<file path="src/rtl/ps2_scancode_decoder.sv">
// PS/2 set-2 scancode stream decoder: parses make/break/extended prefixes and
// tracks shift, the held key, its ASCII value and a BCD press count.
module ps2_scancode_decoder #(
  parameter logic [7:0] BREAK_CODE   = 8'hF0,
  parameter logic [7:0] EXT_CODE     = 8'hE0,
  parameter bit         HOLD_DISPLAY = 1'b1
) (
  input  logic       clk,
  input  logic       rst,
  input  logic [7:0] data,
  input  logic       ready,
  output logic [7:0] key_code,
  output logic [7:0] key_ascii,
  output logic [7:0] key_count,
  output logic       key_down,
  output logic       key_ext,
  output logic       shift,
  output logic       event_valid
);

  typedef enum logic [1:0] {IDLE, EXT, BRK, EXT_BRK} state_t;

  localparam logic [7:0] LSHIFT_CODE = 8'h12;
  localparam logic [7:0] RSHIFT_CODE = 8'h59;

  state_t     state, state_next;
  logic       is_make, is_break, code_ext;
  logic       lshift, rshift;
  logic       is_shift_code, same_key;
  logic [7:0] make_ascii;

  function automatic logic [7:0] ascii_of(input logic [7:0] code, input logic upper);
    logic [7:0] a;
    case (code)
      8'h1C: a = 8'h61; 8'h32: a = 8'h62; 8'h21: a = 8'h63; 8'h23: a = 8'h64;
      8'h24: a = 8'h65; 8'h2B: a = 8'h66; 8'h34: a = 8'h67; 8'h33: a = 8'h68;
      8'h43: a = 8'h69; 8'h3B: a = 8'h6A; 8'h42: a = 8'h6B; 8'h4B: a = 8'h6C;
      8'h3A: a = 8'h6D; 8'h31: a = 8'h6E; 8'h44: a = 8'h6F; 8'h4D: a = 8'h70;
      8'h15: a = 8'h71; 8'h2D: a = 8'h72; 8'h1B: a = 8'h73; 8'h2C: a = 8'h74;
      8'h3C: a = 8'h75; 8'h2A: a = 8'h76; 8'h1D: a = 8'h77; 8'h22: a = 8'h78;
      8'h35: a = 8'h79; 8'h1A: a = 8'h7A;
      8'h45: a = 8'h30; 8'h16: a = 8'h31; 8'h1E: a = 8'h32; 8'h26: a = 8'h33;
      8'h25: a = 8'h34; 8'h2E: a = 8'h35; 8'h36: a = 8'h36; 8'h3D: a = 8'h37;
      8'h3E: a = 8'h38; 8'h46: a = 8'h39;
      8'h29: a = 8'h20;
      default: a = '0;
    endcase
    if (upper && a >= 8'h61 && a <= 8'h7A) a = a - 8'h20;
    return a;
  endfunction

  function automatic logic [7:0] bcd_inc(input logic [7:0] c);
    logic [7:0] r;
    if (c[3:0] == 4'd9) begin
      r[3:0] = 4'd0;
      r[7:4] = (c[7:4] == 4'd9) ? 4'd0 : c[7:4] + 4'd1;
    end else begin
      r[3:0] = c[3:0] + 4'd1;
      r[7:4] = c[7:4];
    end
    return r;
  endfunction

  always_ff @(posedge clk) begin
    if (rst) state <= IDLE;
    else     state <= state_next;
  end

  always_comb begin
    state_next = state;
    is_make    = 1'b0;
    is_break   = 1'b0;
    code_ext   = 1'b0;
    if (ready) begin
      case (state)
        IDLE: begin
          if (data == EXT_CODE)        state_next = EXT;
          else if (data == BREAK_CODE) state_next = BRK;
          else                         is_make = 1'b1;
        end
        EXT: begin
          if (data == BREAK_CODE) state_next = EXT_BRK;
          else if (data != EXT_CODE) begin
            is_make    = 1'b1;
            code_ext   = 1'b1;
            state_next = IDLE;
          end
        end
        BRK: begin
          if (data != BREAK_CODE && data != EXT_CODE) begin
            is_break   = 1'b1;
            state_next = IDLE;
          end
        end
        EXT_BRK: begin
          if (data != BREAK_CODE && data != EXT_CODE) begin
            is_break   = 1'b1;
            code_ext   = 1'b1;
            state_next = IDLE;
          end
        end
        default: state_next = IDLE;
      endcase
    end
  end

  always_comb begin
    is_shift_code = !code_ext && (data == LSHIFT_CODE || data == RSHIFT_CODE);
    same_key      = key_down && key_code == data && key_ext == code_ext;
    make_ascii    = code_ext ? '0 : ascii_of(data, shift);
  end

  // Shift makes/breaks never touch the displayed key; a make of the held key is a typematic repeat.
  always_ff @(posedge clk) begin
    if (rst) begin
      key_code    <= '0;
      key_ascii   <= '0;
      key_count   <= '0;
      key_down    <= 1'b0;
      key_ext     <= 1'b0;
      shift       <= 1'b0;
      lshift      <= 1'b0;
      rshift      <= 1'b0;
      event_valid <= 1'b0;
    end else begin
      event_valid <= 1'b0;
      if (is_make) begin
        if (is_shift_code) begin
          if (data == LSHIFT_CODE) lshift <= 1'b1;
          else                     rshift <= 1'b1;
          shift <= 1'b1;
        end else if (!same_key) begin
          key_code    <= data;
          key_ext     <= code_ext;
          key_ascii   <= make_ascii;
          key_down    <= 1'b1;
          key_count   <= bcd_inc(key_count);
          event_valid <= 1'b1;
        end
      end else if (is_break) begin
        if (is_shift_code) begin
          if (data == LSHIFT_CODE) begin
            lshift <= 1'b0;
            shift  <= rshift;
          end else begin
            rshift <= 1'b0;
            shift  <= lshift;
          end
        end else if (same_key) begin
          key_down    <= 1'b0;
          event_valid <= 1'b1;
          if (!HOLD_DISPLAY) begin
            key_code  <= '0;
            key_ascii <= '0;
            key_ext   <= 1'b0;
          end
        end
      end
    end
  end

endmodule

</file>
<file path="config.mk">
export PLATFORM = ihp-sg13g2
export DESIGN_NAME = ps2_scancode_decoder
export DESIGN_NICKNAME = d
export VERILOG_FILES = /design/src/rtl/ps2_scancode_decoder.sv
export SDC_FILE = /design/constraint.sdc
export NUM_CORES = 1
export LEC_CHECK = 0
export BUFFER_PORTS_ARGS = -buffer_cell sg13g2_buf_2
export CAP_MARGIN = 10
export CORE_ASPECT_RATIO = 1.2
export CORE_MARGIN = 22
export CORE_UTILIZATION = 53
export CTS_CLUSTER_DIAMETER = 120
export DETAILED_ROUTE_END_ITERATION = 6
export GPL_ROUTABILITY_DRIVEN = 0
export GPL_TIMING_DRIVEN = 1
export PLACE_DENSITY = 0.86
export SYNTH_ARGS = -nofsm -noshare
export SYNTH_HDL_FRONTEND = slang
export SYNTH_SLANG_ARGS = --single-unit
</file>
<file path="constraint.sdc">
create_clock -name clk -period 1.2 [get_ports clk]
set_input_delay 0.06 -clock clk [delete_from_list [all_inputs] [get_ports clk]]
set_output_delay 0.06 -clock clk [all_outputs]
set_load 0.02 [all_outputs]
</file>
Yosys cells after proc, flatten, opt, wreduce, memory -nomap -nowiden
Memory sizes are Yosys's and may differ from the RTL's.
Cells that the tools add are included.
W data, S select, Z words.
{"block": "totals", "reg_bits": 32, "romBits": 896, "word_cells": 107, "n_memories": 1}
{"block": "op_classes", "n_addsub": 3, "order_cmp": 2, "eq_ne": 17, "muxes": 51, "n_bitwise": 3, "reduce_logical": 19}
{"memory": "(no name shown)", "depth": 128, "word_bits": 7, "read_ports": 1, "rd_clocked_by_memory_dff": 0, "wr": 0, "line_no": "34", "text": "case (code)"}
{"operator": "$mux W1", "n": 38}
{"operator": "$mux W8", "n": 3}
{"operator": "$eq A8 B8 Y1 const B", "n": 2}
{"operator": "$ne A8 B8 Y1 const B", "n": 2}
{"operator": "$reduce_and A4 Y1", "n": 3}
{"operator": "$mux W2", "n": 5}
{"operator": "$reduce_and A3 Y1", "n": 3}
{"operator": "$add A4 B1 Y4 const B", "n": 2}
{"operator": "$eq A4 B4 Y1 const B", "n": 2}
{"operator": "$eq A8 B5 Y1 const B", "n": 1}
{"operator": "$eq A8 B7 Y1 const B", "n": 1}
{"operator": "$eq A8 B8 Y1", "n": 1}
{"operator": "$ge A8 B7 Y1 const B", "n": 1}
{"operator": "$le A8 B7 Y1 const B", "n": 1}
{"operator": "$mux W4", "n": 2}
{"operator": "$sub A8 B6 Y8 const B", "n": 1}
{"operator": "$logic_and A1 B1 Y1", "n": 6}
{"operator": "$ne A3 B3 Y1 const B", "n": 2}
{"operator": "$pmux W2 S3", "n": 1}
{"operator": "$eq A2 B2 Y1 const B", "n": 2}
{"operator": "$pmux W1 S2", "n": 2}
{"operator": "$reduce_bool A2 Y1", "n": 2}
{"operator": "$not A1 Y1", "n": 3}
{"operator": "$eq A2 B1 Y1 const B", "n": 1}
{"operator": "other kinds (8)", "n": 8}

Logic depth before layout (Yosys ltp)
Gate-level depths: netlist of run 1.
{"block": "logic_depth", "depth_word": 11, "ltp_mapped": 9}

Least setup slack after synthesis of run 1
Ideal clock, no wire load.
{"block": "synth_path", "kind": "register to register", "from": "register key_code[6]", "to": "register key_count[4]", "setup_time_ps": 122, "arrival_ps": 1149, "required_time_ps": 1078, "setup_slack_ps": -71, "stages_incl_launch_ff": 8, "path_buffers": 1, "path_cell_list": "dfrbpq_1 > xor2_1 > nor4_1 > and4_1 > or4_1 > buf_8 > nor4_1 > mux2_1"}
{"block": "synth_between", "elab_chain_cells": 5}
{"element": "from (decl)", "line_no": "12", "text": "output logic [7:0] key_code,"}
{"element": "from (signal assigned)", "line_no": "133", "text": "key_code <= data;"}
{"element": "$eq A8 B8 Y1", "line_no": "109", "text": "same_key = key_down && key_code == data && key_ext == code_ext;"}
{"element": "$logic_and A1 B1 Y1 (2 in a row)", "line_no": "109"}
{"element": "$not A1 Y1 (no source line)"}
{"element": "$reduce_and A4 Y1 (no source line)"}
{"element": "to (signal assigned)", "line_no": "137", "text": "key_count <= bcd_inc(key_count);"}
{"element": "to (decl)", "line_no": "14", "text": "output logic [7:0] key_count,"}
Every way passes these cells.
A chain may end at the register's enable or synchronous reset.

Worst setup path after layout of run 1
{"block": "layout_path", "from": "register key_code[4]", "to": "register key_count[2]"}
{"block": "layout_between", "elab_chain_cells": 5}
{"element": "$eq A8 B8 Y1", "line_no": "109"}
{"element": "$logic_and A1 B1 Y1 (2 in a row)", "line_no": "109"}
{"element": "$not A1 Y1 (no source line)"}
{"element": "$reduce_and A3 Y1 (no source line)"}
Every way passes these cells.

==> reports/summary.md, run 1 <==
The run finished, with violations left. The checks that failed: setup timing. The placement-stage worst setup slack came out at -56.3 ps.

A synthesized cell averages 13.6 um^2. The tools report the share of total power in sequential cells as 59.9%. The final global-route overflow total is 0, and the number of tap cells inserted is 0. Headroom to the max-slew limit came out at 91.2%. After detailed routing, the average wire length per cell comes to 21.1 um. The instance count of the mapped netlist is 313, and the number of DRC violations after detailed-routing iteration 0 is 231.

Setup repair after global routing could not meet its margin everywhere. The largest total area in the synthesized netlist belongs to sg13g2_dfrbpq_1. Using the TritonRoute via totals, the vias-per-cell ratio works out to 5.71. The number of warning messages in the yosys log is 1. The number of buffers inserted during clock tree synthesis was 9; the largest driver fanout on the critical path was 4. The max-fanout violation count came out at 0. Dividing total power by cell area gives a power density of 447 nW/um^2. The die covers 17,900 um^2.

The final layout contains 464 nets. Pin placement for this block handled 39 I/O pins. Synthesis instantiated 36 different standard cells from the library. The CTS root buffer was sg13g2_buf_4. The synthesized design contains 31 register bits. The tools report the level count of the clock H-tree as 3. After clock tree synthesis, the clock-pin slew on the worst setup and hold paths is 40 ps. The tools report the part of the Yosys area used for sequential elements as 35.6%. For this run, the detailed router's first-pass iteration total came to 4.

The via count of the first global-routing pass was 2,522; the portion of total power attributed to combinational logic was 15.4%. The number of rows in the core area was 25; the post-detailed-placement cell area was 5170 um^2. Entering global routing, the biggest net connects 9 pins. The tools report the final number of max-transition violations as 0. The final count of hold timing violations is 0. The run gives 2430 uW as the power consumption. TritonCTS built the clock tree.

The clock skew after layout is 8.20 ps. For the net switching component of the power, the log shows 511 uW. Across the run, the number of max-cap violations was 0.

Among all flip-flop cells after synthesis, the most frequent one is sg13g2_dfrbpq_1. For the insertion delay of the later-clocked pin in the worst-skew pair, the log shows 220 ps. The slew at the pin closest to its max-slew limit was 220 ps; the DRC violation count after routing was 0. The tools report the number of antenna diodes as 0. The data arrival time of the worst path was 1350 ps; the Metal3 track demand over resource was 10.5%. The critical path in this run is classified as register to register.

In this run the cell area of the synthesized design comes to 4260 um^2. The worst path needs 1260 ps of the cycle, external delays included. The number of hold buffers added after CTS was 0. The clock sink count is 31. Internal power comes to 1920 uW. The run gives 7710 um^2 as the core area. Once detailed placement completed, the half-perimeter wirelength came to 7740 um. Cells with a size suffix above 1 make up 17.0% of the layout. During placement, the flow inserted port buffers numbering 37. In the global route stage, overall resource usage came out at 7.63%.

The share of total power dissipated in the clock network is 24.7%. Sorting the synthesized cells by how often they occur yields 36 x sg13g2_nand2_1, 35 x sg13g2_o21ai_1, 32 x sg13g2_a21oi_1, 31 x sg13g2_dfrbpq_1, 23 x sg13g2_nor2_1. The longest clock path from root to sink contains 2 buffers. The run gives -59.4 ps as the smallest setup slack after layout. The tools report the final routed wirelength across all metal layers as 9670 um. STA classifies the critical path startpoint as a register. After filler insertion, the fill cell instance count of the layout stands at 393.

Net switching is 21.0% of the power. The area growth from synthesis to layout works out to 27.4%. Ranked by total cell area, the synthesized netlist is headed by sg13g2_dfrbpq_1 36%, sg13g2_o21ai_1 7.4%, sg13g2_a21oi_1 6.8%. In this run the static leakage power is 0.170 uW.

The first global-routing pass estimated 15,500 um of wire. Cell with the most instances after synthesis: sg13g2_nand2_1. The detail route stage leaves a number of antenna-violating nets equal to 0. The height of the die works out to 142 um. At the worst endpoint, the required time is 1290 ps. The share of the clock period used by the worst path works out to 105%.

Timing would allow up to 0.794 GHz. The Metal4 usage in global routing was 0.347%. For flop-to-flop paths, the worst setup slack is -60 ps. The initial core utilization came out at 55.3%. In this run the most used layer during global routing was Metal2. Metal2 layer usage reported by global route: 21.1%. The share of the synthesized area in the top cell type works out to 35.6%. Total setup violations reported at the end of the flow: 15. For this block, the via count after detailed routing is 2,616. The floorplan step set the die width to 126 um. The post-route cell area is 5430 um^2, and the number of antenna violations at the first check in global routing is 0.

The path class of the tightest hold or removal check is input pin to register. The worst setup path is captured at a register. VDD sags by at most 5.95 mV.
metrics by stage:
stage / TNS, ps / utilization [%] / hold slack (ps) / instances
final: -323 / 70.5 / 57.5 / 458
after global routing: -1790 / 70.5 / 54.8 / 458
after CTS: -520 / 69.8 / 46.5 / 454
after detailed placement: -696 / 67.1 / 289 / 435
after global placement: -15.4 / 67.1 / 281 / 435
after floorplan: 0 / - / 166 / 343
per-layer routing:
metal | vias to the layer above | wire length [um]
Metal1 | 1361 | -
Metal2 | 1133 | 5250
Metal3 | 122 | 3760
Metal4 | 0 | 661
Metal5 | - | 0
registers in the layout, indices dropped and copies added (netlist names):
register / flops
event_valid: 1
key_ascii: 7
key_code: 8
key_count: 8
key_down: 1
key_ext: 1
lshift: 1
rshift: 1
shift: 1
state: 2
power groups by stage:
stage	Clock, uW	Combinational [uW]	Sequential [uW]
finish	601	375	1460
global route	653	411	1460
CTS	618	361	1460
detailed placement	0	355	1470
global placement	0	345	1470
floorplan	0	218	1490
what timing repair did:
item	CTS	global route
setup buffers	3	4
resized for setup	2	5
endpoints found under the setup margin	24	26
endpoints found under the hold margin	0	0
pin swaps	1	4
cloned	0	0
area by class of cell:
class                      instances  area (um^2)  area share (%)
inverter                          12         65.3            1.20
clock inverter                     1         5.44           0.100
multi-input combinational        243         2410            44.4
sequential                        31         1530            28.2
clock buffer                      15          174            3.21
tie                               32          232            4.27
timing repair buffer             124         1010            18.6
worst max-delay path, stage by stage (launching register included):
cell and delay, ps:
sg13g2_dfrbpq_2 190, sg13g2_xor2_1 140, sg13g2_nor4_2 70, sg13g2_and4_2 110, sg13g2_nor4_2 170, sg13g2_buf_2 140
sg13g2_nand3_1 140, sg13g2_mux2_1 180
layout by cell type, fill, tap and decap left out, types with 3 or more instances in the layout:
cell             count
sg13g2_a21oi_1      32
sg13g2_a22oi_1       5
sg13g2_and2_1        8
sg13g2_buf_1        79
sg13g2_buf_2        48
sg13g2_buf_4        12
sg13g2_dfrbpq_1     22
sg13g2_dfrbpq_2      9
sg13g2_inv_1        13
sg13g2_mux2_1        8
sg13g2_nand2_1      35
sg13g2_nand2b_1      6
sg13g2_nand3_1      10
sg13g2_nand3b_1      7
sg13g2_nand4_1      10
sg13g2_nor2_1       23
sg13g2_nor2b_1      12
sg13g2_nor3_1        9
sg13g2_nor4_1        4
sg13g2_nor4_2        3
sg13g2_o21ai_1      35
sg13g2_or2_1         6
sg13g2_tiehi        31
sg13g2_xnor2_1       3
sg13g2_xor2_1        9
final timing paths:
check | startpoint | to | cells past startpoint
hold / removal | data[2] | key_code[2] | 3
hold reg to reg | key_ascii[5] | key_ascii[5] | 2
setup reg to reg | key_code[4] | key_count[2] | 7
setup / recovery | key_code[4] | key_count[2] | 7
kinds of logic (layout without fill, tap and decap cells):
family	Yosys count	count (layout)	share of synthesized area, %
buffers and inverters	37	152	8.09
xor gates and xnor gates	12	12	4.09
DFF	31	31	35.6
AOI/OAI and AO/OA	77	77	17.1
muxes	8	8	3.40
and+or+nand+nor	146	146	31.3
other	2	32	0.340
(Power assumes the default switching activity.)
==> run 2: changes to the inputs <==
==> config.mk (replaced) <==
export PLATFORM = ihp-sg13g2
export DESIGN_NAME = ps2_scancode_decoder
export DESIGN_NICKNAME = d
export VERILOG_FILES = /design/src/rtl/ps2_scancode_decoder.sv
export SDC_FILE = /design/constraint.sdc
export NUM_CORES = 1
export LEC_CHECK = 0
export CAP_MARGIN = 10
export CORE_ASPECT_RATIO = 1.2
export CORE_MARGIN = 22
export CORE_UTILIZATION = 55
export CTS_CLUSTER_DIAMETER = 120
export DETAILED_ROUTE_END_ITERATION = 6
export DONT_BUFFER_PORTS = 1
export GPL_ROUTABILITY_DRIVEN = 0
export GPL_TIMING_DRIVEN = 1
export PLACE_DENSITY = 0.82
export SYNTH_ARGS = -nofsm -noshare
export SYNTH_HDL_FRONTEND = slang
export SYNTH_SLANG_ARGS = --single-unit
==> run 2 against run 1 <==
  * The run ends with hold timing, setup timing unresolved
  * Clock power down 2%
  * Clock skew shrank 5.2 ps
  * Via count shrank 5.7%
  * Global-route usage fell by 0.60 points
  * Sequential power about the same
  * Hold slack got worse by 170 ps
  * Non-clock buffer count decreased by 70
  * Largest power group unchanged
==> reports/summary.md, run 2 (synthesis results as in run 1) <==
The final routed wirelength across all metal layers came out at 9240 um. The number of rows in the core area was 25; the final count of hold timing violations was 23. For the worst setup path, the data required time is 1290 ps.

Data arrives at the worst endpoint at 1340 ps. The average wire per standard cell is 23.8 um, and the headroom to the max-slew limit is 90.5%. The largest single stage delay on the critical path is 200 ps.

In this design, the largest share of critical-path delay is due to simple AND/OR/NAND/NOR gates. The total routing resource utilization after global routing was 7.03%; the number of nets in the final layout was 394. The level count of the clock H-tree was 3; the area taken by multi-input logic gates was 2440 um^2. The via count of the first global-routing pass is 2,206. TritonCTS built the clock tree.

Static timing analysis puts the maximum clock frequency at 0.803 GHz. The wire-length estimate of the detail-placed layout is 6620 um. The slowest library cell on the worst path is sg13g2_dfrbpq_2. The floorplan step defined a die boundary enclosing 17,500 um^2.

The tools report the residual antenna-violating net count after detailed routing as 0. The largest registers in the layout are key_code: 8 flops, key_count: 8 flops, key_ascii: 7 flops. In this run the power spent charging and discharging nets is 434 uW. The final number of max-transition violations was 0; the height of the die was 140 um.

For the leakage power, the log shows 0.183 uW. The first global-routing pass estimated 13,900 um of wire. The core area came out at 7580 um^2. STA classifies the critical path startpoint as a register. The checks that failed: hold timing, setup timing. The smallest hold slack was -110 ps. The run gives 0 as the number of tap cells inserted.

In the routed design, unresolved DRC markers number 0. The number of antenna diodes was 0. For the count of pins on the block boundary, the log shows 39.

The largest driver fanout on the critical path came out at 5. Number of buffers inserted during clock tree synthesis: 9. Clock latency on the worst-skew pair, taken at its later pin, is 220 ps.

The run gives -45.5 ps as the smallest setup slack after layout. Of the total power, registers draw 62.8%. The run finished, with violations left. The total power divided by cell area works out to 468 nW/um^2. The run gives 0 as the final global-route overflow total. In this run the horizontal extent of the chip is 124 um. Setup violations remaining at the end of the flow were counted as 14. The signal on the critical path passes through xor2_1 -> nor4_2 -> and4_1 -> buf_2 -> nor4_2 -> buf_2 -> o21ai_1 -> o21ai_1. The critical path buffer and inverter count is 2. The logs give 11.9% for the portion of total power attributed to combinational logic and 238 for the number of DRC violations after detailed-routing iteration 0.

The run gives 25.3% as the clock share of power. The setup path with the least slack is of type register to register. Max-cap violations in this run came to 0. In the routed layout, each cell is associated on average with a via count of 6.36. After clock tree synthesis, the clock-pin slew on the worst setup and hold paths is 40 ps. Once layout is complete, the utilization of the core stands at 65.7%. The slew at the pin closest to its max-slew limit is 238 ps, and the worst-case vdd ir drop is 3.19 mV. Number of buffers on the longest clock path: 2. The switching part of the total power is 18.7%. Of the available clock period, the critical path in the final layout requires 104%.

The fill cell instance count of the final layout was 408; the proportion of layout cells with a drive suffix above 1 was 10.3%. The max-fanout violation count was 0. The library cell used most frequently in the layout, excluding fill and tap cells, is sg13g2_buf_1. The area growth from synthesis to layout was 16.6%; the clock skew after layout was 3.03 ps.

CTS root buffer: sg13g2_buf_4. The logs give 31 for the clock sink count and 4 for the first-pass detailed-route iteration total. The tools report the initial core utilization as 56.3%. The internal portion of the total power is 1890 uW. In the layout the commonest cells are 43 x sg13g2_buf_1, 35 x sg13g2_o21ai_1, 35 x sg13g2_nand2_1. For the number of vias in the routed layout, the log shows 2,467. Across the whole layout, storage elements account for 1530 um^2.

The pin count of the biggest net entering global routing is 37. The number of antenna violations at the first check in global routing is 0, and the number of buffer cells added on primary ports is 0. The worst path in the final design needs a cycle of 1250 ps, including I/O delays and setup.

Worst hold path class: input pin to register. STA classifies the critical path endpoint as a register. Setup repair after global routing could not meet its margin everywhere.
run 2: area by class of cell:
class / instances / share of cell area (%)
Clock buffer: 15 / 3.50
Clock inverter: 1 / 0.109
Inverter: 12 / 1.31
Multi-Input combinational cell: 243 / 49.0
Sequential cell: 31 / 30.9
Tie cell: 32 / 4.67
Timing Repair Buffer: 54 / 10.5
run 2: repair_timing:
item                                    CTS  global route
pin swaps                                 6             6
endpoints found under the hold margin    27            24
resized for setup                         2             9
hold buffers                              4             3
endpoints found under the setup margin   16            28
setup buffers                             2             6
run 2: worst paths after layout:
| path | start | endpoint | slack [ps] | depth (start not counted) |
|---|---|---|---|---|
| worst max-delay path | key_code[3] | key_ascii[4] | -50 | 8 |
| worst min register to register | key_ascii[2] | key_ascii[2] | 360 | 2 |
| worst min-delay path | rst | key_count[7] | -110 | 1 |
| worst max register to register | key_code[3] | key_ascii[4] | -50 | 8 |
run 2: power groups by stage:
stage	clock network (uW)	logic [uW]	registers [uW]
floorplan	0	218	1490
global placement	0	239	1480
detailed placement	0	244	1480
CTS	600	250	1460
global route	638	301	1460
finish	589	276	1460
run 2: layer usage:
layer | up-vias | routed length (um) | track usage, %
Metal2 | 1131 | 4910 | 19.8
Metal3 | 116 | 3660 | 9.70
Metal4 | 2 | 644 | 0
Metal1 | 1218 | - | -
Metal5 | - | 30 | 0
run 2: through the flow:
step / setup TNS, ps / setup WS, ps / total power [uW] / cells / cell area [um^2]
floorplan: 0 / 4.30 / 1710 / 343 / 4510
global placement: -110 / -38.8 / 1710 / 358 / 4550
finish: -364 / -45.5 / 2330 / 388 / 4970
CTS: -12.0 / -6.40 / 2310 / 379 / 4810
detailed placement: -111 / -39.2 / 1720 / 358 / 4550
global route: -1810 / -131 / 2400 / 388 / 4970
==> run 3: changes to the inputs <==
--- a/config.mk
+++ b/config.mk
@@ -5,6 +5,7 @@
 export SDC_FILE = /design/constraint.sdc
 export NUM_CORES = 1
 export LEC_CHECK = 0
+export ABC_AREA = 1
 export CAP_MARGIN = 10
 export CORE_ASPECT_RATIO = 1.2
 export CORE_MARGIN = 22
==> run 3 against run 2 <==
  * The flow still finishes with violations (hold timing, setup timing)
  * First-iteration DRC count decreased by 6.7%
  * Design area is 0.66% higher
  * Combinational power increased by 47%
  * Count of clock-buffer cells in the layout is 6 lower
  * Via count rose by 2.7%
  * Critical endpoint is now key_code[6]
==> reports/summary.md, run 3 <==
In the post-synthesis netlist, the biggest area contributors are sg13g2_dfrbpq_1 38%, sg13g2_nand2_1 14%, sg13g2_nor2_1 7.4%. Number of antenna diodes: 0. The number of DRC violations after detailed-routing iteration 0 came out at 222. OpenSTA, run right after detailed placement, puts the worst setup slack at -124 ps. The tools report the CTS root buffer as sg13g2_buf_4.

Summing all multi-input logic gate instances after layout gives 2180 um^2. Via count of the first global-routing pass: 2,308. In this run the mean area of a mapped cell was 12.0 um^2. The largest total area in the synthesized netlist belongs to sg13g2_dfrbpq_1.

The fraction of the core area covered by cells at the end of the flow was 71.0%. Measured against its own limit, the worst slew margin works out to 92.8%. For the insertion delay of the later-clocked pin in the worst-skew pair, the log shows 230 ps.

Dividing the final minimum period by the clock period gives 108%. Relative to the synthesized area, the layout overhead comes to 24.8%. Total setup violations reported at the end of the flow: 26.

The number of tap cells inserted is 0. Setup repair after global routing could not meet its margin everywhere. The most frequent standard cell in the layout excluding fill and tap cells is sg13g2_nand2_1.

In the routed design, unresolved DRC markers number 0. The number of antenna violations at the first check in global routing came out at 0. In this design, the stage delay of the slowest critical-path cell is 180 ps. The netlist uses 27 different library cells. The run gives 0 as the final number of max-transition violations. In the post-synthesis netlist, the cell with the most instances is sg13g2_nand2_1. For this run, the post-layout net count is 452.

The die is 138 um tall. The clock transition at the registers of the reported paths was 40 ps; the part of the Yosys area used for sequential elements was 37.9%. For the smallest setup slack after layout, the log shows -94.2 ps. After technology mapping, the gate count stands at 333. Detailed placement finished with a half-perimeter wire length of 7510 um. The worst hold path class was input pin to register.

For this block, the via count after detailed routing is 2,533. The tools report the data arrival time of the worst path as 1380 ps. STA classifies the critical path startpoint as a register. Global routing finished with a remaining overflow of 0.

For the register area, the log shows 1520 um^2. After detailed routing, the average wire length per cell comes to 22.0 um. The floorplan step defined a core boundary enclosing 7050 um^2. The number of buffer cells added on primary ports came out at 0. Initial core utilization: 56.8%.

The number of warning messages in the yosys log was 1. Subtracting the final worst setup slack from the clock period gives 1290 ps. Measured along the x axis, the die boundary spans 122 um.

Dividing total power by cell area gives a power density of 484 nW/um^2. The checks that failed: hold timing, setup timing. The fill cell instance count of the final layout is 384. Level count of the clock H-tree: 3. TritonCTS built the clock tree. The number of buffers on the longest clock path was 2; the share of the synthesized area in the top cell type was 37.9%. Smallest hold slack: -113 ps. The library cells used most frequently in the layout, excluding fill and tap cells, are 70 x sg13g2_nand2_1, 60 x sg13g2_buf_1, 41 x sg13g2_nor2_1.

The run gives 4 as the first-pass detailed-route iteration total. The count of nets left with antenna violations once routing finished came out at 0. The global-route wire length before repair is 15,100 um, and the pin count of the biggest net entering global routing is 20.

In the final layout, the share of cells above drive strength 1 is 11.1%. For the final count of hold timing violations, the log shows 15. On the final layout, the worst clock skew is 10.5 ps.

The number of rows in the core area came out at 24. At the worst endpoint, the required time is 1290 ps. Summed over all cells, the static leakage comes to 0.147 uW. The cell area that synthesis handed to floorplanning was 4010 um^2. For the maximum clock frequency, the log shows 0.773 GHz. Counting flops and latches in the post-synthesis netlist gives 31. The worst-case IR drop observed on VDD is 4.53 mV. Max-fanout violation count: 0.

The tools report the number of buffers inserted during clock tree synthesis as 9. At the pin with the least slew margin, the transition time is 180 ps. The most used flip-flop cell after synthesis is sg13g2_dfrbpq_1. The worst setup path is captured at a register.

In this run the worst path has a maximum fanout of 5. Walking the worst path, the cells encountered are buf_2 -> nand2_2 -> nand3_1 -> nor2_1 -> nor2b_2 -> nand3_1 -> nand2_2 -> buf_4 -> buf_8 -> o21ai_1 -> a21oi_1. Using the TritonRoute via totals, the vias-per-cell ratio works out to 5.76. The total routing resource utilization after global routing is 8.21%. The slowest stage of the critical path is the sg13g2_dfrbpq_1 cell. Counting instances in the post-synthesis netlist gives the leading cell types as 75 x sg13g2_nand2_1, 41 x sg13g2_nor2_1, 33 x sg13g2_inv_1, 31 x sg13g2_dfrbpq_1, 29 x sg13g2_a21oi_1. By startpoint and endpoint, the worst setup path is classified as register to register. For the die footprint, the log shows 16,800 um^2.

In this run the count of I/O pins placed on the die edge is 39. The max-cap check violation count was 0; the clock sink count was 31. The final routed wirelength across all metal layers was 9680 um. The flow ran to the end, but the final reports show violations. In the final layout, the registers with the most flip-flops are key_code: 8 flops, key_count: 8 flops, key_ascii: 7 flops.
-- run 3: cell type report --
class                           count  area share [%]
Clock buffer                        9            2.61
Multi-Input combinational cell    251            43.5
Timing Repair Buffer               76            13.8
Tie cell                           32            4.64
Clock inverter                      1           0.109
Sequential cell                    31            30.4
Inverter                           40            4.93
-- run 3: power breakdown --
group / switching (uW) / internal [uW]
sequential: 26.1 / 1460
clock: 252 / 276
combinational: 244 / 163
total: 523 / 1900
-- run 3: critical path: cells and delay by family, from the launching register on --
family	cells	cell delay, ps
buffers and inverters	3	290
flip-flops	1	180
AND/OR/NAND/NOR	6	520
AO/OA/AOI/OAI	2	170
-- run 3: worst paths after layout --
check | start | end | slack [ps] | cells after the start
max | key_code[1] | key_code[6] | -90 | 11
min | rst | key_ascii[1] | -110 | 1
min reg2reg | rshift | rshift | 300 | 2
max reg2reg | key_code[1] | key_code[6] | -90 | 11
-- run 3: kinds of logic (layout without fill, tap and decap cells) --
family	Yosys count	count (layout)	synth area share [%]
mux	1	1	0.453
simple gates	185	185	37.6
flops	31	31	37.9
other cells	2	32	0.362
xor+xnor	2	2	0.724
compound gates	63	63	14.6
buf+inv	49	126	8.42
-- run 3: per-stage QoR --
| step | power [uW] | instances | hold slack [ps] | setup TNS (ps) | instance area, um^2 |
|---|---|---|---|---|---|
| after floorplan | 1730 | 363 | 177 | 0 | 4230 |
| final | 2420 | 440 | -113 | -1500 | 5010 |
| after detailed placement | 1840 | 414 | 129 | -999 | 4580 |
| after CTS | 2420 | 437 | -114 | -8.52 | 4950 |
| after global routing | 2520 | 440 | -123 | -4240 | 5010 |
| after global placement | 1830 | 414 | 127 | -312 | 4580 |
-- run 3: what timing repair did --
item	in CTS	in global routing
setup endpoints to repair	23	26
endpoints found under the hold margin	22	16
pin swaps	6	6
hold buffers	5	1
setup buffers	8	2
gates resized for setup	17	6
-- run 3: routing by layer --
| metal | up-vias | wire, um | GRT usage (%) |
|---|---|---|---|
| Metal1 | 1296 | - | - |
| Metal5 | - | 16 | 0 |
| Metal3 | 121 | 3500 | 10.2 |
| Metal2 | 1114 | 5340 | 23.6 |
| Metal4 | 2 | 829 | 0.578 |
